The PDK used here is ASAP7 with modified .lib files: the timing, capacitance and power values were changed, while the .lef, .gds and wire RC files are unchanged. All results below are for the modified .lib, and differ from what the original PDK gives.

===== config.mk =====
export PLATFORM = asap7
export DESIGN_NAME = z80_bus_bridge
export DESIGN_NICKNAME = d
export VERILOG_FILES = /design/src/rtl/z80_bridge_pkg.sv /design/src/rtl/z80_bridge_timer.sv /design/src/rtl/z80_bus_bridge.sv
export SDC_FILE = /design/constraint.sdc
export NUM_CORES = 1
export LEC_CHECK = 0
export BC_NLDM_LIB_FILES = /design/modified/asap7sc7p5t_AO_RVT_FF_nldm_211120.lib /design/modified/asap7sc7p5t_INVBUF_RVT_FF_nldm_220122.lib /design/modified/asap7sc7p5t_OA_RVT_FF_nldm_211120.lib /design/modified/asap7sc7p5t_SIMPLE_RVT_FF_nldm_211120.lib /design/modified/asap7sc7p5t_SEQ_RVT_FF_nldm_220123.lib
export BUFFER_PORTS_ARGS = -buffer_cell BUFx2_ASAP7_75t_R
export CAP_MARGIN = 20
export CORE_ASPECT_RATIO = 1.1
export CORE_MARGIN = 1.5
export CORE_UTILIZATION = 55
export CORNER = BC
export DETAILED_ROUTE_END_ITERATION = 10
export PLACE_DENSITY = 0.93
export SLEW_MARGIN = 20
export SYNTH_ARGS = -nofsm -noshare
export SYNTH_HDL_FRONTEND = slang
export SYNTH_SLANG_ARGS = --single-unit

===== constraint.sdc =====
# times in ps, capacitances in fF
create_clock -name CLK -period 180 [get_ports CLK]
set_clock_uncertainty 5 [all_clocks]
set_input_delay 18 -clock CLK [delete_from_list [all_inputs] [get_ports CLK]]
set_output_delay 18 -clock CLK [all_outputs]
set_load 1 [all_outputs]

===== src/rtl/z80_bridge_pkg.sv =====
// rtl/z80_bridge_pkg.sv - shared types and constants for the Z80 bus bridge
package z80_bridge_pkg;

    typedef enum logic [1:0] {
        IDLE,
        ARM,
        REQ,
        DONE
    } state_e;

    typedef enum logic [1:0] {
        CYC_MEM,
        CYC_IO,
        CYC_INTA
    } cyc_e;

    // Value returned to the CPU when the backing store never answers
    localparam logic [7:0] FLOAT_DATA = 8'hFF;

endpackage


===== src/rtl/z80_bridge_timer.sv =====
// rtl/z80_bridge_timer.sv - wait-length counter and request timeout counter
module z80_bridge_timer #(
    parameter int MIN_WAIT = 1,
    parameter int TIMEOUT  = 255
) (
    input  logic clk,
    input  logic reset,
    input  logic wait_clr,
    input  logic wait_en,
    input  logic to_clr,
    input  logic to_en,
    output logic wait_met,
    output logic timed_out
);

    localparam logic [7:0]  WAIT_MIN = 8'(MIN_WAIT);
    localparam logic [15:0] TO_LAST  = 16'(TIMEOUT - 1);

    logic [7:0]  wait_cnt_q, wait_cnt_d;
    logic [15:0] to_cnt_q, to_cnt_d;

    // Next-count logic: clear wins, both counters saturate instead of wrapping
    always_comb begin
        wait_cnt_d = wait_cnt_q;
        if (wait_clr) begin
            wait_cnt_d = '0;
        end else if (wait_en && (wait_cnt_q != 8'hFF)) begin
            wait_cnt_d = wait_cnt_q + 8'd1;
        end
        to_cnt_d = to_cnt_q;
        if (to_clr) begin
            to_cnt_d = '0;
        end else if (to_en && (to_cnt_q != 16'hFFFF)) begin
            to_cnt_d = to_cnt_q + 16'd1;
        end
    end

    // Counter registers
    always_ff @(posedge clk) begin
        if (reset) begin
            wait_cnt_q <= '0;
            to_cnt_q   <= '0;
        end else begin
            wait_cnt_q <= wait_cnt_d;
            to_cnt_q   <= to_cnt_d;
        end
    end

    assign wait_met  = (wait_cnt_q >= WAIT_MIN);
    // Fires on the TIMEOUT-th REQ edge: the count was cleared on REQ entry
    assign timed_out = to_en && (to_cnt_q == TO_LAST);

endmodule


===== src/rtl/z80_bus_bridge.sv =====
// rtl/z80_bus_bridge.sv - Z80 bus responder turning CPU cycles into req/ack transactions
module z80_bus_bridge
    import z80_bridge_pkg::*;
#(
    parameter int MIN_WAIT = 1,
    parameter int TIMEOUT  = 255
) (
    input  logic        CLK,
    input  logic        RESET,
    input  logic        nM1,
    input  logic        nMREQ,
    input  logic        nIORQ,
    input  logic        nRD,
    input  logic        nWR,
    input  logic        nRFSH,
    input  logic [15:0] A,
    input  logic [7:0]  D_in,
    output logic [7:0]  D_out,
    output logic        D_oe,
    output logic        nWAIT,
    input  logic [7:0]  int_vector,
    output logic        mem_req,
    output logic        mem_we,
    output logic        mem_io,
    output logic [15:0] mem_addr,
    output logic [7:0]  mem_wdata,
    input  logic        mem_ack,
    input  logic [7:0]  mem_rdata,
    output logic        err_timeout
);

    state_e      state_q, state_d;
    cyc_e        cyc_q, cyc_d;
    logic        n_wait_q, n_wait_d;
    logic        d_oe_q, d_oe_d;
    logic [7:0]  d_out_q, d_out_d;
    logic        mem_req_q, mem_req_d;
    logic        mem_we_q, mem_we_d;
    logic        mem_io_q, mem_io_d;
    logic [15:0] mem_addr_q, mem_addr_d;
    logic [7:0]  mem_wdata_q, mem_wdata_d;
    logic        err_q, err_d;

    logic wait_clr, to_clr, wait_met, timed_out;
    logic cycle_start, strobes_idle, read_cycle;

    z80_bridge_timer #(
        .MIN_WAIT (MIN_WAIT),
        .TIMEOUT  (TIMEOUT)
    ) u_timer (
        .clk       (CLK),
        .reset     (RESET),
        .wait_clr  (wait_clr),
        .wait_en   (state_q != IDLE),
        .to_clr    (to_clr),
        .to_en     (state_q == REQ),
        .wait_met  (wait_met),
        .timed_out (timed_out)
    );

    // Refresh cycles assert nMREQ too, so they are masked out by nRFSH
    assign cycle_start  = (!nMREQ && nRFSH) || !nIORQ;
    assign strobes_idle = nMREQ && nIORQ;
    assign read_cycle   = (cyc_q != CYC_INTA) && !mem_we_q;

    // Cycle FSM next-state and registered-output logic
    always_comb begin
        state_d     = state_q;
        cyc_d       = cyc_q;
        n_wait_d    = n_wait_q;
        d_oe_d      = d_oe_q;
        d_out_d     = d_out_q;
        mem_req_d   = mem_req_q;
        mem_we_d    = mem_we_q;
        mem_io_d    = mem_io_q;
        mem_addr_d  = mem_addr_q;
        mem_wdata_d = mem_wdata_q;
        err_d       = 1'b0;
        wait_clr    = 1'b0;
        to_clr      = 1'b0;
        case (state_q)
            IDLE: begin
                n_wait_d = 1'b1;
                d_oe_d   = 1'b0;
                if (cycle_start) begin
                    state_d    = ARM;
                    n_wait_d   = 1'b0;
                    mem_addr_d = A;
                    mem_io_d   = !nIORQ;
                    cyc_d      = (!nM1 && !nIORQ) ? CYC_INTA : (!nIORQ ? CYC_IO : CYC_MEM);
                    wait_clr   = 1'b1;
                end
            end
            ARM: begin
                n_wait_d = 1'b0;
                if (cyc_q == CYC_INTA) begin
                    d_out_d  = int_vector;
                    state_d  = DONE;
                    n_wait_d = wait_met;
                    d_oe_d   = !nIORQ;
                end else if (!nRD) begin
                    // nRD wins when both direction strobes are low
                    mem_we_d  = 1'b0;
                    mem_req_d = 1'b1;
                    to_clr    = 1'b1;
                    state_d   = REQ;
                end else if (!nWR) begin
                    mem_wdata_d = D_in;
                    mem_we_d    = 1'b1;
                    mem_req_d   = 1'b1;
                    to_clr      = 1'b1;
                    state_d     = REQ;
                end else if (strobes_idle) begin
                    state_d  = IDLE;
                    n_wait_d = 1'b1;
                end
            end
            REQ: begin
                n_wait_d = 1'b0;
                // An ack on the timeout edge still counts as a normal completion
                if (mem_ack || timed_out) begin
                    if (mem_ack) begin
                        if (!mem_we_q) begin
                            d_out_d = mem_rdata;
                        end
                    end else begin
                        d_out_d = FLOAT_DATA;
                        err_d   = 1'b1;
                    end
                    mem_req_d = 1'b0;
                    state_d   = DONE;
                    n_wait_d  = wait_met;
                    d_oe_d    = !mem_we_q && !nRD;
                end
            end
            DONE: begin
                n_wait_d = wait_met;
                d_oe_d   = (cyc_q == CYC_INTA) ? !nIORQ : (read_cycle && !nRD);
                if (strobes_idle) begin
                    state_d  = IDLE;
                    n_wait_d = 1'b1;
                    d_oe_d   = 1'b0;
                end
            end
            default: state_d = IDLE;
        endcase
    end

    // State and output registers; reset drops any transaction in flight
    always_ff @(posedge CLK) begin
        if (RESET) begin
            state_q     <= IDLE;
            cyc_q       <= CYC_MEM;
            n_wait_q    <= 1'b1;
            d_oe_q      <= 1'b0;
            d_out_q     <= 8'h00;
            mem_req_q   <= 1'b0;
            mem_we_q    <= 1'b0;
            mem_io_q    <= 1'b0;
            mem_addr_q  <= 16'h0000;
            mem_wdata_q <= 8'h00;
            err_q       <= 1'b0;
        end else begin
            state_q     <= state_d;
            cyc_q       <= cyc_d;
            n_wait_q    <= n_wait_d;
            d_oe_q      <= d_oe_d;
            d_out_q     <= d_out_d;
            mem_req_q   <= mem_req_d;
            mem_we_q    <= mem_we_d;
            mem_io_q    <= mem_io_d;
            mem_addr_q  <= mem_addr_d;
            mem_wdata_q <= mem_wdata_d;
            err_q       <= err_d;
        end
    end

    assign nWAIT       = n_wait_q;
    assign D_oe        = d_oe_q;
    assign D_out       = d_out_q;
    assign mem_req     = mem_req_q;
    assign mem_we      = mem_we_q;
    assign mem_io      = mem_io_q;
    assign mem_addr    = mem_addr_q;
    assign mem_wdata   = mem_wdata_q;
    assign err_timeout = err_q;

endmodule


===== asap7_excerpts/config.mk =====
# Some lines of asap7/config.mk
# The design's config.mk overrides what is set with ?=.
export DONT_USE_CELLS          = *x1p*_ASAP7* *xp*_ASAP7*
export DONT_USE_CELLS          += SDF* ICG*
export MIN_ROUTING_LAYER       ?= M2
export MIN_CLK_ROUTING_LAYER   ?= M4
export MAX_ROUTING_LAYER       ?= M7

===== asap7_excerpts/tech.lef =====
# Some lines of asap7/lef/asap7_tech_1x_201209.lef
LAYER M2
  TYPE ROUTING ;
  DIRECTION HORIZONTAL ;
  WIDTH 0.018 ;
  PITCH 0.045 0.036 ;
END M2
LAYER M3
  TYPE ROUTING ;
  DIRECTION VERTICAL ;
  PITCH 0.036 ;
  WIDTH 0.018 ;
END M3
LAYER M4
  TYPE ROUTING ;
  DIRECTION HORIZONTAL ;
  PITCH 0.048 ;
  WIDTH 0.024 ;
END M4
LAYER M5
  TYPE ROUTING ;
  DIRECTION VERTICAL ;
  PITCH 0.048 ;
  WIDTH 0.024 ;
END M5
LAYER M6
  TYPE ROUTING ;
  DIRECTION HORIZONTAL ;
  PITCH 0.064 ;
  WIDTH 0.032 ;
END M6
LAYER M7
  TYPE ROUTING ;
  DIRECTION VERTICAL ;
  PITCH 0.064 ;
  WIDTH 0.032 ;
  TYPE ROUTING ;
  DIRECTION VERTICAL ;
END M7
# Some lines of asap7/lef/asap7sc7p5t_28_R_1x_220121a.lef
SITE asap7sc7p5t
  CLASS CORE ;
  SIZE 0.054 BY 0.270 ;
END asap7sc7p5t

===== asap7_excerpts/setRC.tcl =====
# Some lines of asap7/setRC.tcl
# kohm/um and fF/um, for estimates until the routed wires are extracted.
set_layer_rc -layer M2 -resistance 4.62311E-02 -capacitance 1.84542E-01
set_layer_rc -layer M3 -resistance 3.63251E-02 -capacitance 1.53955E-01
set_layer_rc -layer M4 -resistance 2.03083E-02 -capacitance 1.89434E-01
set_layer_rc -layer M5 -resistance 1.93005E-02 -capacitance 1.71593E-01
set_layer_rc -layer M6 -resistance 1.18619E-02 -capacitance 1.76146E-01
set_layer_rc -layer M7 -resistance 1.25311E-02 -capacitance 1.47030E-01
set_wire_rc -signal -resistance 3.23151E-02 -capacitance 1.73323E-01
set_wire_rc -clock -resistance 5.13971E-02 -capacitance 1.44549E-01

===== asap7_excerpts/modified/cells.lib =====
/* modified .lib: these are not the original PDK's values */
/* Excerpt of the modified library that the flow read. Cells: for some kinds of gate, the type with
   the most instances after synthesis (run 1). Some cells of the worst setup path after synthesis
   (run 1) are included. Delay tables are given for some arcs of that path, cut to the rows and
   columns near its slews and loads. Where several tables fit an arc's edges, the slowest sets its
   delay; tables that set no delay on this path are left out. Further tables are examples, with
   their first few index points only. All files have the units and conditions of the first.
   Everything else is left out. */
/* /design/modified/asap7sc7p5t_AO_RVT_FF_nldm_211120.lib (modified) */
library (asap7sc7p5t_AO_RVT_FF_nldm_211120) {
  delay_model : table_lookup;
  capacitive_load_unit (1,ff);
  leakage_power_unit : "1pW";
  time_unit : "1ps";
  voltage_unit : "1V";
  nom_voltage : 0.77;
  lu_table_template (delay_template_7x7_x1) {
    variable_1 : input_net_transition;
    variable_2 : total_output_net_capacitance;
  }
  cell (AO21x1_ASAP7_75t_R) {
    area : 0.08748;
    leakage_power () {
      value : 74.6337;
    }
    pin (Y) {
      direction : output;
      function : "(A1 * A2) + (B)";
      timing () {
        related_pin : "A1";
        timing_sense : positive_unate;
        timing_type : combinational;
        cell_rise (delay_template_7x7_x1) {
          index_1 ("5, 10");
          index_2 ("0.72, 1.44, 2.88");
          values ( \
            "7.87552, 9.32838, 11.9307", \
            "8.43629, 9.89152, 12.4904" \
          );
        }
      }
    }
    pin (A1) {
      direction : input;
      capacitance : 0.74401;
    }
    pin (A2) {
      direction : input;
      capacitance : 0.761008;
    }
    pin (B) {
      direction : input;
      capacitance : 0.761356;
    }
  }
}
/* /design/modified/asap7sc7p5t_INVBUF_RVT_FF_nldm_220122.lib (modified) */
library (asap7sc7p5t_INVBUF_RVT_FF_nldm_211120) {
  lu_table_template (delay_template_7x7_x1) {
    variable_1 : input_net_transition;
    variable_2 : total_output_net_capacitance;
  }
  cell (BUFx2_ASAP7_75t_R) {
    area : 0.0729;
    leakage_power () {
      value : 59.1454;
    }
    pin (Y) {
      direction : output;
      function : "A";
    }
    pin (A) {
      direction : input;
      capacitance : 0.669369;
    }
  }
  cell (BUFx4f_ASAP7_75t_R) {
    area : 0.11664;
    pin (Y) {
      direction : output;
      function : "A";
      timing () {
        related_pin : "A";
        timing_sense : positive_unate;
        timing_type : combinational;
        cell_rise (delay_template_7x7_x1) {
          index_1 ("10, 20");
          index_2 ("2.88, 5.76, 11.52, 23.04");
          values ( \
            "8.32548, 9.7026, 12.1713, 16.8607", \
            "9.9081, 11.289, 13.7468, 18.4196" \
          );
        }
      }
    }
    pin (A) {
      direction : input;
      capacitance : 1.26434;
    }
  }
  cell (INVx1_ASAP7_75t_R) {
    area : 0.04374;
    leakage_power () {
      value : 24.4622;
    }
    pin (Y) {
      direction : output;
      function : "!A";
      timing () {
        related_pin : "A";
        timing_sense : negative_unate;
        timing_type : combinational;
        cell_rise (delay_template_7x7_x1) {
          index_1 ("5, 10");
          index_2 ("0.72, 1.44, 2.88");
          values ( \
            "3.80956, 5.2581, 8.09456", \
            "4.89367, 6.49158, 9.31527" \
          );
        }
      }
    }
    pin (A) {
      direction : input;
      capacitance : 0.656367;
    }
  }
}
/* /design/modified/asap7sc7p5t_OA_RVT_FF_nldm_211120.lib (modified) */
library (asap7sc7p5t_OA_RVT_FF_nldm_211120) {
  lu_table_template (delay_template_7x7_x1) {
    variable_1 : input_net_transition;
    variable_2 : total_output_net_capacitance;
  }
  power_lut_template (power_template_7x7_x1) {
    variable_1 : input_transition_time;
    variable_2 : total_output_net_capacitance;
  }
  cell (OA211x2_ASAP7_75t_R) {
    area : 0.11664;
    leakage_power () {
      value : 138.436;
    }
    pin (Y) {
      direction : output;
      function : "(A1 * B * C) + (A2 * B * C)";
      internal_power () {
        related_pin : "C";
        when : "(!A1 * A2 * B)";
        rise_power (power_template_7x7_x1) {
          index_1 ("5, 10, 20");
          index_2 ("1.44, 2.88, 5.76");
          values ( \
            "0.217684, 0.223375, 0.232133", \
            "0.215665, 0.221163, 0.229998", \
            "0.21316, 0.217805, 0.220514" \
          );
        }
      }
    }
    pin (A1) {
      direction : input;
      capacitance : 0.568224;
    }
    pin (A2) {
      direction : input;
      capacitance : 0.59894;
    }
    pin (B) {
      direction : input;
      capacitance : 0.458868;
    }
    pin (C) {
      direction : input;
      capacitance : 0.469624;
    }
  }
  cell (OAI21x1_ASAP7_75t_R) {
    area : 0.11664;
    pin (Y) {
      direction : output;
      function : "(!A1 * !A2) + (!B)";
      timing () {
        related_pin : "A2";
        timing_sense : negative_unate;
        timing_type : combinational;
        cell_rise (delay_template_7x7_x1) {
          index_1 ("5, 10, 20, 40");
          index_2 ("2.88, 5.76");
          values ( \
            "7.25676, 11.2892", \
            "7.92638, 11.9647", \
            "9.24484, 13.303", \
            "11.3154, 15.8367" \
          );
        }
      }
    }
    pin (A1) {
      direction : input;
      capacitance : 1.30117;
    }
    pin (A2) {
      direction : input;
      capacitance : 1.13287;
    }
    pin (B) {
      direction : input;
      capacitance : 1.44783;
    }
  }
}
/* /design/modified/asap7sc7p5t_SIMPLE_RVT_FF_nldm_211120.lib (modified) */
library (asap7sc7p5t_SIMPLE_RVT_FF_nldm_250407) {
  lu_table_template (delay_template_7x7) {
    variable_1 : input_net_transition;
    variable_2 : total_output_net_capacitance;
  }
  power_lut_template (power_template_7x7) {
    variable_1 : input_transition_time;
    variable_2 : total_output_net_capacitance;
  }
  cell (AND2x2_ASAP7_75t_R) {
    area : 0.08748;
    pin (Y) {
      direction : output;
      function : "(A * B)";
      timing () {
        related_pin : "B";
        timing_sense : positive_unate;
        timing_type : combinational;
        cell_rise (delay_template_7x7) {
          index_1 ("5, 10, 20");
          index_2 ("1.44, 2.88");
          values ( \
            "9.45919, 11.0916", \
            "10.4048, 12.0301", \
            "12.1381, 13.7626" \
          );
        }
      }
    }
    pin (A) {
      direction : input;
      capacitance : 0.757806;
    }
    pin (B) {
      direction : input;
      capacitance : 0.773195;
    }
  }
  cell (AND4x1_ASAP7_75t_R) {
    area : 0.10206;
    cell_leakage_power : 52.3301;
    leakage_power () {
      value : 52.3301;
    }
    pin (Y) {
      direction : output;
      function : "(A * B * C * D)";
    }
    pin (A) {
      direction : input;
      capacitance : 0.881171;
    }
    pin (B) {
      direction : input;
      capacitance : 0.822571;
    }
    pin (C) {
      direction : input;
      capacitance : 0.820229;
    }
    pin (D) {
      direction : input;
      capacitance : 0.844275;
    }
  }
  cell (NAND2x1_ASAP7_75t_R) {
    area : 0.08748;
    cell_leakage_power : 50.3857;
    leakage_power () {
      value : 50.3857;
    }
    pin (Y) {
      direction : output;
      function : "(!A) + (!B)";
      timing () {
        related_pin : "A";
        timing_sense : negative_unate;
        timing_type : combinational;
        cell_rise (delay_template_7x7) {
          index_1 ("5, 10, 20");
          index_2 ("0.72, 1.44, 2.88");
          values ( \
            "5.81621, 7.3179, 10.237", \
            "7.04549, 8.55615, 11.4951", \
            "9.22072, 11.0182, 14.073" \
          );
        }
      }
      internal_power () {
        related_pin : "B";
        rise_power (power_template_7x7) {
          index_1 ("5, 10, 20");
          index_2 ("0.72, 1.44, 2.88");
          values ( \
            "0.163165, 0.178392, 0.192325", \
            "0.148816, 0.162027, 0.177394", \
            "0.143743, 0.151647, 0.16225" \
          );
        }
      }
    }
    pin (A) {
      direction : input;
      capacitance : 0.949502;
    }
    pin (B) {
      direction : input;
      capacitance : 0.950884;
    }
  }
  cell (NOR2x1_ASAP7_75t_R) {
    area : 0.08748;
    cell_leakage_power : 55.5062;
    leakage_power () {
      value : 55.5062;
    }
    pin (Y) {
      direction : output;
      function : "(!A * !B)";
      timing () {
        related_pin : "A";
        timing_sense : negative_unate;
        timing_type : combinational;
        cell_rise (delay_template_7x7) {
          index_1 ("5, 10, 20");
          index_2 ("0.72, 1.44");
          values ( \
            "4.39324, 5.61638", \
            "5.18236, 6.44454", \
            "6.199, 7.70387" \
          );
        }
      }
    }
    pin (A) {
      direction : input;
      capacitance : 1.38359;
    }
    pin (B) {
      direction : input;
      capacitance : 1.40232;
    }
  }
  cell (OR3x1_ASAP7_75t_R) {
    area : 0.08748;
    cell_leakage_power : 62.6138;
    leakage_power () {
      value : 62.6138;
    }
    pin (Y) {
      direction : output;
      function : "(A) + (B) + (C)";
    }
    pin (A) {
      direction : input;
      capacitance : 0.679843;
    }
    pin (B) {
      direction : input;
      capacitance : 0.637714;
    }
    pin (C) {
      direction : input;
      capacitance : 0.672119;
    }
  }
  cell (OR5x1_ASAP7_75t_R) {
    area : 0.11664;
    pin (Y) {
      direction : output;
      function : "(A) + (B) + (C) + (D) + (E)";
      timing () {
        related_pin : "D";
        timing_sense : positive_unate;
        timing_type : combinational;
        cell_fall (delay_template_7x7) {
          index_1 ("10, 20");
          index_2 ("2.88, 5.76");
          values ( \
            "29.7992, 36.0919", \
            "31.0204, 37.3143" \
          );
        }
      }
    }
    pin (A) {
      direction : input;
      capacitance : 0.590034;
    }
    pin (B) {
      direction : input;
      capacitance : 0.543377;
    }
    pin (C) {
      direction : input;
      capacitance : 0.541293;
    }
    pin (D) {
      direction : input;
      capacitance : 0.541715;
    }
    pin (E) {
      direction : input;
      capacitance : 0.584115;
    }
  }
  cell (XOR2x1_ASAP7_75t_R) {
    area : 0.17496;
    pin (Y) {
      direction : output;
      function : "(A * !B) + (!A * B)";
      timing () {
        related_pin : "B";
        timing_sense : positive_unate;
        timing_type : combinational;
        when : "!A";
        cell_rise (delay_template_7x7) {
          index_1 ("10, 20");
          index_2 ("0.72, 1.44");
          values ( \
            "10.0505, 11.361", \
            "11.3579, 12.719" \
          );
        }
      }
    }
    pin (A) {
      direction : input;
      capacitance : 1.68345;
    }
    pin (B) {
      direction : input;
      capacitance : 1.67995;
    }
  }
  cell (XOR2x2_ASAP7_75t_R) {
    area : 0.16038;
    cell_leakage_power : 127.753;
    leakage_power () {
      value : 127.753;
    }
    pin (Y) {
      direction : output;
      function : "(A * !B) + (!A * B)";
    }
    pin (A) {
      direction : input;
      capacitance : 0.985868;
    }
    pin (B) {
      direction : input;
      capacitance : 1.07092;
    }
  }
}
/* /design/modified/asap7sc7p5t_SEQ_RVT_FF_nldm_220123.lib (modified) */
library (asap7sc7p5t_SEQ_RVT_FF_nldm_220123) {
  lu_table_template (delay_template_7x7) {
    variable_1 : input_net_transition;
    variable_2 : total_output_net_capacitance;
  }
  power_lut_template (passive_power_template_7x1) {
    variable_1 : input_transition_time;
  }
  cell (DFFHQNx1_ASAP7_75t_R) {
    area : 0.2916;
    leakage_power () {
      value : 126.586;
    }
    pin (QN) {
      direction : output;
      function : "IQN";
      timing () {
        related_pin : "CLK";
        timing_sense : non_unate;
        timing_type : rising_edge;
        cell_fall (delay_template_7x7) {
          index_1 ("5, 10");
          index_2 ("2.88, 5.76, 11.52");
          values ( \
            "30.7585, 37.3149, 48.2503", \
            "31.8903, 38.446, 49.3705" \
          );
        }
      }
    }
    pin (CLK) {
      direction : input;
      capacitance : 0.54811;
      internal_power () {
        when : "(!D * !QN)";
        fall_power (passive_power_template_7x1) {
          index_1 ("5, 10, 20");
          values ( \
            "0.744537, 0.738527, 0.733178" \
          );
        }
      }
    }
    pin (D) {
      direction : input;
      capacitance : 0.652417;
    }
    ff (IQN,IQNN) {
      clocked_on : "CLK";
      next_state : "!D";
    }
  }
}

(results with the modified .lib)
---- Use of the excerpt's cells after synthesis (run 1) ----
instances and area
  cell type                      count  area of all instances (um^2)
  DFFHQNx1                       66     19.246
  INVx1                          54     2.362
  OA211x2                        37     4.316
  NAND2x1                        35     3.062
  AO21x1                         21     1.837
  BUFx2                          21     1.531
  OAI21x1                        15     1.750
  NOR2x1                         14     1.225
  OR3x1                          14     1.225
  AND4x1                         11     1.123
  AND2x2                         11     0.962
  XOR2x2                         2      0.321
  OR5x1                          2      0.233
  XOR2x1                         1      0.175
  BUFx4f                         1      0.117
  types not in the excerpt (18)  63     7.232
  all cells                      368    46.714

---- Slew, load and delay along the worst setup path after synthesis (run 1) ----
Ideal clock, no wire load.
start of the path
  kind .................................... reg2reg
  clock arrival at the launching flip-flop .. 0.0 ps
arcs
  cell type  timing arc  edges       input slew (ps)  fanout  load capacitance (fF)  cell delay (ps)
  DFFHQNx1   CLK->QN     rise->fall  0.0              4       3.48                   31.0
  OR4x2      A->Y        fall->fall  20.4             5       5.36                   29.2
  OR5x1      D->Y        fall->fall  16.5             4       3.66                   32.3
  OAI21x1    A2->Y       fall->rise  19.5             4       3.25                   9.7
  BUFx4f     A->Y        rise->rise  14.1             10      11.48                  12.8
  XOR2x1     B->Y        rise->rise  12.2             1       0.77                   10.4
  AND2x2     B->Y        rise->rise  9.5              1       0.65                   9.4
at the end point
  arrival time ............................ 134.8 ps
  required time ........................... 164.1 ps
  slack ................................... 29.2 ps

(results with the modified .lib)
==> summary.txt, run 1 <==
Logic synthesis
  • Synthesized net count: 417
  • Dominant combinational cell family by area after synthesis: simple AND/OR/NAND/NOR gates
  • Share of the yosys chip area belonging to registers: 0.412
  • Synth unique cells: 33
  • Cell type contributing the most total cell area after synthesis: DFFHQNx1
  • Netlist Area Pre-Place: 46.7 sq um
  • Post-Synthesis Mean Instance Area: 0.127 sq um
  • Share of synthesized cell area in and, or, nand and nor gates: 0.251
  • Gate count of the mapped netlist: 368
  • Main synth FF type: DFFHQNx1
  • Adder-Cell Fraction of Synth Area: 0
  • Flip-flop and latch count after synthesis: 66
  • Compound-gate portion of the synthesized area: 0.234
  • Share of Yosys cell area claimed by the top area cell type: 0.412
  • Main area contributors after synthesis: DFFHQNx1, OA211x2, NAND2x1
  • Number of warnings printed during yosys synthesis: 1
  • Parity-gate share of the synthesized area counting xor and xnor cells: 0.0140
  • Share of async-settable or async-resettable flops after synthesis: 0

STA
  • Min Tclk post-route: 163 ps
  • Final setup violating endpoints: 0
  • Final Hold Vio Count: 0
  • Highest clock rate: 6.12 GHz
  • Relative slew margins: 0.766
  • Final Slew Violations: 0
  • RSZ-0062 raised after global routing: no
  • Transition time of the tightest slew-check pin: 74.8 ps
  • Worst hold slack across all endpoints: 1.64 ps
  • Share of the clock period used by the worst path: 0.907
  • TNS Setup: 0 ps

Setup path
  • Type of element capturing the critical path: flip-flop
  • Critical path's most frequent cell: OAI21x1
  • Critical path startpoint: u_timer.to_cnt_q[2]
  • Crit-path slowest cell: DFFHQNx1
  • Worst path top cell family by delay: simple AND/OR/NAND/NOR gates
  • Critical path type: flip-flop to flip-flop
  • Startpoint of the worst register-to-register path: u_timer.to_cnt_q[2]
  • Required time at the worst-slack endpoint: 199 ps
  • Worst-path maximum fanout: 12
  • Critical Path Max Stage Delay: 35 ps
  • Total buffers and inverters traversed by the critical path: 1
  • Chain of cells forming the critical path: OR4x2, OR5x1, OAI21x1, BUFx6f, OAI21x1, OA211x2
  • Arrival time worst endpoint: 183 ps
  • CP Launch Type: flip-flop

Placed design
  • Routability-driven placement congestion ratio: 0.567
  • Port bufs: 86
  • Total half-perimeter wirelength after legalization and detailed placement: 733 microns

CTS
  • CTS tree: built
  • Clk pin slew, worst setup/hold paths: 17 ps
  • Maximum level of the CTS H-tree: 3
  • Number of gates given a new drive strength after cts: 0
  • Number of clock buffers inserted by TritonCTS: 9
  • Clock latency at the later pin of the worst-skew pair: 29 ps
  • CTS root buf: BUFx2
  • Maximum root-to-sink buffer count: 2
  • CTS sink cnt: 66
  • Number of post-CTS setup repair buffers: 0

Power and ir drop
  • Leakage power of the design: 0.0306 uW
  • Worst IR drop on VDD: 6.32 mV
  • Areal power density over the cells: 22500 nW/um^2

Floorplanning
  • Cell Rows: 35
  • Starting utilization of the core area: 0.565
  • Die footprint: 149 sq um
  • Ports placed on the boundary: 87
  • Die width: 11.8 microns
  • Area of the core: 82.7 sq um
  • Chip Height: 12.7 microns

Routing
  • Total wire length after detailed routing: 1090 microns
  • Avg Vias per Cell: 6.66
  • Routed wl M3: 535 microns
  • Remaining routing DRC violations: 0
  • M2 routed wirelength after detailed routing: 359 microns
  • Post-DR wirelength/cell: 1.88 microns
  • Total length of routed M4 wires: 126 microns
  • Overall via count from detail_route: 3845
  • DRT iter0 DRCs: 137
  • Detailed Routing Iterations Pass 1: 4
  • Post-detailed-route count of antenna-violating nets: 0

GRT
  • Vias in the first global route: 3652
  • GR Util M3: 0.176
  • First-pass GRT wire length: 1730 microns
  • Most Crowded Layer GR: M2
  • M2 routing resource usage after global routing: 0.186
  • Largest net degree at the start of global routing: 27
  • M4 Resource Use GR: 0.0273
  • Global-route usage over all layers: 0.0880
  • Leftover overflow at the end of global routing: 0

Finish
  • Finished Core Util: 0.716
  • Total inserted antenna cells: 0
  • Number of nets in the layout: 551
  • Area growth syn-to-layout: 26.7%
  • Fraction of final layout cells with drive strength greater than 1: 0.473

Run status
  • Run status: finished, final reports clean

Flow run
  • Max cap viols: 0

Hold path
  • Tightest Hold Check Type: input port to flip-flop
  • Hold_sp: nIORQ
## routing by layer
metal	share of wire	vias up
M1	-	1523
M2	0.33	1972
M3	0.49	290
M4	0.12	58
M5	0.060	2
M6	0	0
M7	0	-
## logic make-up after synthesis
logic type | count (synthesis)
AO/OA/AOI/OAI | 97
buffers and inverters | 77
AND/OR/NAND/NOR | 124
XOR/XNOR | 4
flip-flops | 66
## what timing repair did
action                                  4_1_cts  5_1_grt
endpoints found under the hold margin        26       11
hold buffers                                 41       11
endpoints found under the setup margin        0        0
## final cells by class
type	count	area, sq um
sequential	66	19.2
multi-input combinational	225	23.3
fill	347	23.5
timing repair buffer	146	10.8
clock inverter	6	0.525
clock buffer	10	0.889
tap	70	2.04
inverter	54	2.36
## through the flow
stage / std cells / total power [uW] / instance area (sq um) / setup slack, ps
after detailed placement: 509 / 1010 / 54.0 / 19.3
after global routing: 577 / 1370 / 59.2 / 13.0
final: 577 / 1330 / 59.2 / 16.7
after CTS: 566 / 1320 / 58.4 / 17.5
after floorplan: 368 / 941 / 46.7 / 29.2
after global placement: 509 / 1010 / 54.0 / 21.7
## cell usage in the layout, fill, tap and decap left out, types with 2 or more instances in the layout
| cell | instances |
|---|---|
| AND2x2 | 11 |
| AND3x1 | 7 |
| AND4x1 | 11 |
| AND5x1 | 2 |
| AO21x1 | 21 |
| AOI211x1 | 2 |
| AOI21x1 | 3 |
| BUFx2 | 147 |
| BUFx3 | 7 |
| DFFHQNx1 | 66 |
| INVx1 | 54 |
| INVx4 | 6 |
| NAND2x1 | 35 |
| NOR2x1 | 14 |
| NOR3x1 | 4 |
| OA211x2 | 37 |
| OA21x2 | 13 |
| OAI21x1 | 15 |
| OAI22x1 | 2 |
| OR2x2 | 10 |
| OR3x1 | 14 |
| OR4x1 | 11 |
| OR5x1 | 2 |
| XOR2x2 | 2 |
## registers in the layout, summed over array words and instances, names as in the netlist
signal and flops:
mem_we 1, nWAIT 1, u_timer.wait_cnt_q 8, mem_wdata 8
err_timeout 1, u_timer.to_cnt_q 16, mem_req 1, state_q 2
mem_addr 16, mem_io 1, D_out 8, cyc_q 2
D_oe 1
## power by group
| part | switching (uW) | leakage [uW] | internal (uW) | total [uW] |
|---|---|---|---|---|
| sequential | 36.1 | 0.00904 | 642 | 678 |
| clock | 231 | 0.000715 | 83.1 | 314 |
| combinational | 200 | 0.0209 | 141 | 341 |
## worst paths after layout
path                          to  slack [ps]  cells past startpoint
max          u_timer.to_cnt_q[4]          17                      6
min                         D_oe           2                      3
min reg2reg               mem_io          20                      1
max reg2reg  u_timer.to_cnt_q[4]          17                      6
## synthesized netlist by cell type (2+ instances only)
cell	instances
OA211x2	37
OR3x1	14
AND5x1	2
OA21x2	13
NAND2x1	35
NOR3x1	4
OAI22x1	2
OR2x2	10
OAI21x1	15
AND2x2	11
AND4x1	11
AND3x1	7
INVx1	54
AO21x1	21
NOR2x1	14
BUFx2	21
AOI21x1	3
XOR2x2	2
OR4x1	11
DFFHQNx1	66
OR5x1	2
AOI211x1	2
## worst reg2reg max path, delay by kind of cell, from the launching register on
family / cells / stage delay, ps
AOI/OAI and AO/OA: 3 / 41
buffers and inverters: 1 / 14
DFF: 1 / 35
and+or+nand+nor: 2 / 65
No activity file was read; power rests on OpenSTA's default activity.
==> inputs of run 2 (changes only) <==
--- a/config.mk
+++ b/config.mk
@@ -5,12 +5,13 @@
 export SDC_FILE = /design/constraint.sdc
 export NUM_CORES = 1
 export LEC_CHECK = 0
+export ABC_AREA = 1
 export BC_NLDM_LIB_FILES = /design/modified/asap7sc7p5t_AO_RVT_FF_nldm_211120.lib /design/modified/asap7sc7p5t_INVBUF_RVT_FF_nldm_220122.lib /design/modified/asap7sc7p5t_OA_RVT_FF_nldm_211120.lib /design/modified/asap7sc7p5t_SIMPLE_RVT_FF_nldm_211120.lib /design/modified/asap7sc7p5t_SEQ_RVT_FF_nldm_220123.lib
 export BUFFER_PORTS_ARGS = -buffer_cell BUFx2_ASAP7_75t_R
 export CAP_MARGIN = 20
 export CORE_ASPECT_RATIO = 1.1
 export CORE_MARGIN = 1.5
-export CORE_UTILIZATION = 55
+export CORE_UTILIZATION = 56
 export CORNER = BC
 export DETAILED_ROUTE_END_ITERATION = 10
 export PLACE_DENSITY = 0.93
(results with the modified .lib)
==> run 2 against run 1 <==
- clock-buffer cell count stayed put
- register-to-register slack better by 9.9 ps
- fmax grew 6.5%
- clock power grew 2%
- hold slack better by 0.59 ps
- core utilization down 1.0 points
- worst setup slack improved by 9.9 ps
- synthesized cell count up 15%
- first-iteration DRC count fell by 42%
- die area up 8.1%
- routed wire length down 1.7%
- combinational power is 42% higher
- largest cell class unchanged
==> summary.txt, run 2 <==
Setup path
  • Worst-path maximum fanout: 16
  • Crit-path slowest cell: DFFHQNx1
  • Required time at the worst-slack endpoint: 197 ps
  • Worst reg2reg path depth: 6
  • Critical Path Max Stage Delay: 46 ps
  • CP Launch Type: flip-flop
  • Arrival time worst endpoint: 171 ps
  • Critical path type: flip-flop to flip-flop
  • Chain of cells forming the critical path: NOR2x2, INVx2, AO21x1, AND2x4, NOR3x1, NOR2x1
  • Type of element capturing the critical path: flip-flop

Logic synthesis
  • Share of async-settable or async-resettable flops after synthesis: 0
  • Netlist Area Pre-Place: 52.7 sq um
  • Share of Yosys cell area claimed by the top area cell type: 0.365
  • Synth unique cells: 35
  • Main area contributors after synthesis: DFFHQNx1, OAI21x1, AO21x1
  • Number of warnings printed during yosys synthesis: 1
  • Flip-flop and latch count after synthesis: 66
  • Share of the yosys chip area belonging to registers: 0.365
  • Post-Synthesis Mean Instance Area: 0.125 sq um
  • List of most frequent post-synthesis cells: DFFHQNx1, INVx1, AO21x1, OAI21x1, OA21x2
  • Gate count of the mapped netlist: 423
  • Synthesized net count: 472
  • Cell type contributing the most total cell area after synthesis: DFFHQNx1
  • Main synth FF type: DFFHQNx1

Finish
  • Highest-count cells in the layout ignoring fill and taps: BUFx2, INVx1, DFFHQNx1, OAI21x1, AO21x1
  • Total inserted antenna cells: 0
  • Area growth syn-to-layout: 23.5%
  • Fraction of final layout cells with drive strength greater than 1: 0.465
  • Number of standard cells in the final layout excluding fillers: 637
  • Most common cell after layout, fill and taps aside: BUFx2
  • Number of nets in the layout: 607

Hold path
  • Cell count of the worst hold path: 4
  • Tightest Hold Check Type: input port to flip-flop

Power and ir drop
  • Leakage power of the design: 0.0333 uW
  • Areal power density over the cells: 23000 nW/um^2
  • Worst IR drop on VDD: 6.71 mV

GRT
  • Vias in the first global route: 3947
  • Leftover overflow at the end of global routing: 0
  • GR Util M3: 0.170
  • M4 Resource Use GR: 0.0294
  • Global-route usage over all layers: 0.0833
  • First-pass GRT wire length: 1780 microns
  • Largest net degree at the start of global routing: 31
  • Most Crowded Layer GR: M3
  • M2 routing resource usage after global routing: 0.161

Floorplanning
  • Die footprint: 161 sq um
  • Starting utilization of the core area: 0.572
  • Chip Height: 13.2 microns
  • Cell Rows: 37
  • Die width: 12.3 microns
  • Ports placed on the boundary: 87
  • Area of the core: 92.2 sq um

CTS
  • Number of post-CTS setup repair buffers: 0
  • Number of clock buffers inserted by TritonCTS: 9
  • Maximum level of the CTS H-tree: 3
  • Clock latency at the later pin of the worst-skew pair: 29 ps
  • CTS root buf: BUFx2
  • CTS sink cnt: 66
  • Clk pin slew, worst setup/hold paths: 17 ps
  • Maximum root-to-sink buffer count: 2
  • CTS tree: built
  • Number of gates given a new drive strength after cts: 0

Routing
  • Detailed Routing Iterations Pass 1: 4
  • Total wire length after detailed routing: 1070 microns
  • DRT iter0 DRCs: 79
  • M2 routed wirelength after detailed routing: 368 microns
  • Post-DR wirelength/cell: 1.68 microns
  • Total length of routed M4 wires: 76 microns
  • Remaining routing DRC violations: 0
  • Overall via count from detail_route: 3959
  • Routed wl M3: 543 microns
  • Post-detailed-route count of antenna-violating nets: 0
  • Avg Vias per Cell: 6.22

STA
  • TNS Setup: 0 ps
  • Relative slew margins: 0.810
  • RSZ-0062 raised after global routing: no
  • Final Hold Vio Count: 0
  • Worst hold slack across all endpoints: 2.23 ps
  • Transition time of the tightest slew-check pin: 60.9 ps
  • Final Slew Violations: 0
  • Min Tclk post-route: 153 ps
  • Highest clock rate: 6.52 GHz
  • Final Worst Setup Slack: 26.6 ps
  • Share of the clock period used by the worst path: 0.852
  • Final setup violating endpoints: 0

Run status
  • Run status: finished, final reports clean

Placed design
  • Total half-perimeter wirelength after legalization and detailed placement: 789 microns
  • Port bufs: 86
  • Post-Place Setup Slack: 27.1 ps
  • # placed instances: 571
  • Routability-driven placement congestion ratio: 0.544

Flow run
  • Max cap viols: 0
run 2: critical path: cells and delay by family, from the launching register on:
family | cells | cell delay [ps]
AOI/OAI and AO/OA | 1 | 12
buffers and inverters | 1 | 21
and+or+nand+nor | 4 | 56
DFF | 1 | 46
run 2: power by group:
group	leakage, uW	switching [uW]	internal, uW
clock network	0.000716	234	84.3
registers	0.00902	36.0	656
logic	0.0236	300	184
total	0.0333	570	924
run 2: cell families (layout without fill, tap and decap cells):
kind of cell / count (synthesis) / after routing / share of synthesized area
flip-flops: 66 / 66 / 0.365
AO/OA/AOI/OAI: 138 / 138 / 0.278
AND/OR/NAND/NOR: 114 / 114 / 0.237
XOR/XNOR: 2 / 2 / 0.00608
buffers and inverters: 103 / 243 / 0.114
run 2: worst paths after layout:
kind | end | slack (ps) | from
setup / recovery | D_out[2] | 27 | state_q[1]
hold / removal | D_oe | 2 | RESET
setup reg to reg | D_out[2] | 27 | state_q[1]
hold reg to reg | u_timer.wait_cnt_q[3] | 24 | u_timer.wait_cnt_q[3]
run 2: per-layer routing:
| layer | vias to the layer above | share of wire |
|---|---|---|
| M1 | 1636 | - |
| M2 | 2030 | 0.34 |
| M3 | 209 | 0.51 |
| M4 | 84 | 0.071 |
| M5 | 0 | 0.076 |
| M6 | 0 | 0 |
| M7 | - | 0 |
run 2: per-stage QoR:
stage / power [uW] / cell area, sq um / util
after floorplan: 1110 / 52.7 / -
after global routing: 1540 / 65.1 / 0.706
final: 1490 / 65.1 / 0.706
after detailed placement: 1180 / 59.8 / 0.648
after CTS: 1490 / 64.6 / 0.700
after global placement: 1170 / 59.8 / 0.648
run 2: final cells by class:
type | instances | area [sq um]
fillers | 440 | 27.1
flip-flops and latches | 66 | 19.2
clock inverters | 6 | 0.744
multi-input cells | 254 | 27.5
well taps | 74 | 2.16
inverters | 85 | 4.02
repair buffers | 142 | 10.6
clock buffers | 10 | 0.889
run 2: repair_timing:
item / 4_1_cts / 5_1_grt
hold endpoints to repair: 27 / 7
hold buffers: 43 / 7
endpoints found under the setup margin: 0 / 0
==> inputs of run 3 (changes only) <==
--- a/config.mk
+++ b/config.mk
@@ -15,6 +15,8 @@
 export CORNER = BC
 export DETAILED_ROUTE_END_ITERATION = 10
 export PLACE_DENSITY = 0.93
+export RECOVER_POWER = 100
+export REMOVE_ABC_BUFFERS = 1
 export SLEW_MARGIN = 20
 export SYNTH_ARGS = -nofsm -noshare
 export SYNTH_HDL_FRONTEND = slang
(results with the modified .lib)
==> run 3 against run 2 <==
- final cell count is 0.78% lower
- hold slack better by 0.52 ps
- via count is 4.2% higher
- worst setup slack worse by 5.3 ps
- core utilization is 0.98 points lower
- fmax is 3.3% lower
- critical path depth is 4 higher
- sequential cell count stayed put
- clock-buffer cell count is 2 higher
- die area stayed put
- critical path type unchanged
- largest power group unchanged
==> summary.txt, run 3 (synthesis gave the netlist of run 2 again) <==
STA
  • Final setup violating endpoints: 0
  • Transition time of the tightest slew-check pin: 58.6 ps
  • Final Hold Vio Count: 0
  • Final Worst Setup Slack: 21.3 ps
  • Relative slew margins: 0.817
  • TNS Setup: 0 ps
  • RSZ-0062 raised after global routing: no
  • Share of the clock period used by the worst path: 0.882
  • Final Slew Violations: 0
  • Min Tclk post-route: 159 ps
  • Highest clock rate: 6.30 GHz

Floorplanning
  • Ports placed on the boundary: 87
  • Area of the core: 92.2 sq um
  • Chip Height: 13.2 microns
  • Die footprint: 161 sq um
  • Starting utilization of the core area: 0.572
  • Cell Rows: 37
  • Die width: 12.3 microns

Hold path
  • Cell count of the worst hold path: 4
  • Endpoint, Worst Hold: mem_wdata[0]
  • Hold_sp: D_in[0]
  • Tightest Hold Check Type: input port to flip-flop

GRT
  • Leftover overflow at the end of global routing: 0
  • Vias in the first global route: 3972
  • Global-route usage over all layers: 0.0863
  • Largest net degree at the start of global routing: 29
  • First-pass GRT wire length: 1850 microns

Routing
  • Post-DR wirelength/cell: 1.75 microns
  • Total length of routed M4 wires: 76 microns
  • Overall via count from detail_route: 4126
  • M2 routed wirelength after detailed routing: 373 microns
  • Post-detailed-route count of antenna-violating nets: 0
  • Detailed Routing Iterations Pass 1: 4
  • Avg Vias per Cell: 6.53
  • Total wire length after detailed routing: 1110 microns
  • Remaining routing DRC violations: 0
  • Routed wl M3: 566 microns
  • DRT iter0 DRCs: 110

Setup path
  • Worst-path maximum fanout: 22
  • Worst reg2reg path depth: 10
  • Critical path type: flip-flop to flip-flop
  • Critical path startpoint: u_timer.to_cnt_q[12]
  • Startpoint of the worst register-to-register path: u_timer.to_cnt_q[12]
  • Arrival time worst endpoint: 176 ps
  • FF-to-FF setup slack: 21 ps
  • Endpoint of the most critical register-to-register path: u_timer.to_cnt_q[5]
  • Type of element capturing the critical path: flip-flop
  • CP Launch Type: flip-flop
  • Required time at the worst-slack endpoint: 198 ps

Finish
  • Finished Core Util: 0.696
  • Number of nets in the layout: 602
  • Total inserted antenna cells: 0
  • Fraction of final layout cells with drive strength greater than 1: 0.435
  • Number of standard cells in the final layout excluding fillers: 632
  • Highest-count cells in the layout ignoring fill and taps: BUFx2, INVx1, DFFHQNx1, AO21x1, OAI21x1
  • Area growth syn-to-layout: 21.8%
  • Most common cell after layout, fill and taps aside: BUFx2

Placed design
  • Port bufs: 86
  • Post-Place Setup Slack: 33.5 ps
  • Total half-perimeter wirelength after legalization and detailed placement: 802 microns
  • # placed instances: 573
  • Routability-driven placement congestion ratio: 0.535

CTS
  • Clk pin slew, worst setup/hold paths: 17 ps
  • CTS root buf: BUFx2
  • Number of post-CTS setup repair buffers: 0
  • CTS sink cnt: 66
  • Number of gates given a new drive strength after cts: 0
  • Maximum level of the CTS H-tree: 3
  • Clock latency at the later pin of the worst-skew pair: 29 ps
  • Maximum root-to-sink buffer count: 2
  • CTS tree: built
  • Number of clock buffers inserted by TritonCTS: 9

Flow run
  • Max cap viols: 0

Run status
  • Run status: finished, final reports clean

Power and ir drop
  • Worst IR drop on VDD: 9.06 mV
  • Leakage power of the design: 0.0326 uW
  • Areal power density over the cells: 23700 nW/um^2
  • Pwr Total: 1520 uW
==> run 3: cell count changes in the layout (fill, tap and decap cells not counted), moves of 3 or more <==
cell / before / now
INVx2: 17 / 8
NAND2x2: 4 / 1
BUFx2: 145 / 141
NAND2x1: 24 / 27
INVx1: 67 / 77
==> run 3: final cells by class <==
| type | count | area [sq um] |
|---|---|---|
| clock buffer | 12 | 1.36 |
| fill | 393 | 28.1 |
| multi-input combinational | 254 | 27.2 |
| timing repair buffer | 137 | 10.1 |
| sequential | 66 | 19.2 |
| tap | 74 | 2.16 |
| inverter | 85 | 3.83 |
| clock inverter | 4 | 0.365 |
==> run 3: how the worst max path moves through the flow <==
| stage | end | slack (ps) | cells past startpoint |
|---|---|---|---|
| 2_1_floorplan | D_out[0] | 26 | 5 |
| 3_3_place_gp | u_timer.to_cnt_q[5] | 37 | 7 |
| 3_5_place_dp | u_timer.to_cnt_q[1] | 34 | 7 |
| 5_1_grt | u_timer.to_cnt_q[5] | 14 | 10 |
| 6_report | u_timer.to_cnt_q[5] | 21 | 10 |
| 4_1_cts | u_timer.to_cnt_q[1] | 36 | 7 |
==> run 3: through the flow <==
step                      hold slack [ps]  cell area, sq um
after floorplan                      13.5              50.8
after detailed placement             21.3              59.9
after global routing                0.511              64.2
after global placement               21.1              59.9
after CTS                           0.173              64.7
final                                2.75              64.2
==> run 3: power breakdown <==
part	internal, uW	leakage, uW	total, uW	switching [uW]
Sequential	656	0.00902	691	35.1
Clock	122	0.000940	351	229
Combinational	178	0.0226	476	297
Total	957	0.0326	1520	562
==> run 3: per-layer routing <==
metal,GRT usage,part of all wire,vias to the layer above
M1,-,-,1626
M2,0.175,0.34,2165
M3,0.177,0.51,260
M4,0.0170,0.069,75
M5,0.0508,0.084,0
M6,0,0,0
M7,0,0,-
==> run 3: worst max-delay path: stages, from the launching register on <==
cell	delay, ps
DFFHQNx1	40
NOR2x2	7
AND2x2	11
INVx1	8
NOR2x1	13
NAND3x1	13
OAI21x1	4
BUFx2	27
OAI21x1	8
INVx1	8
NOR2x2	4
==> run 3: what timing repair did <==
item,CTS,global route
hold endpoints to repair,27,1
setup endpoints to repair,0,0
hold buffers,42,1
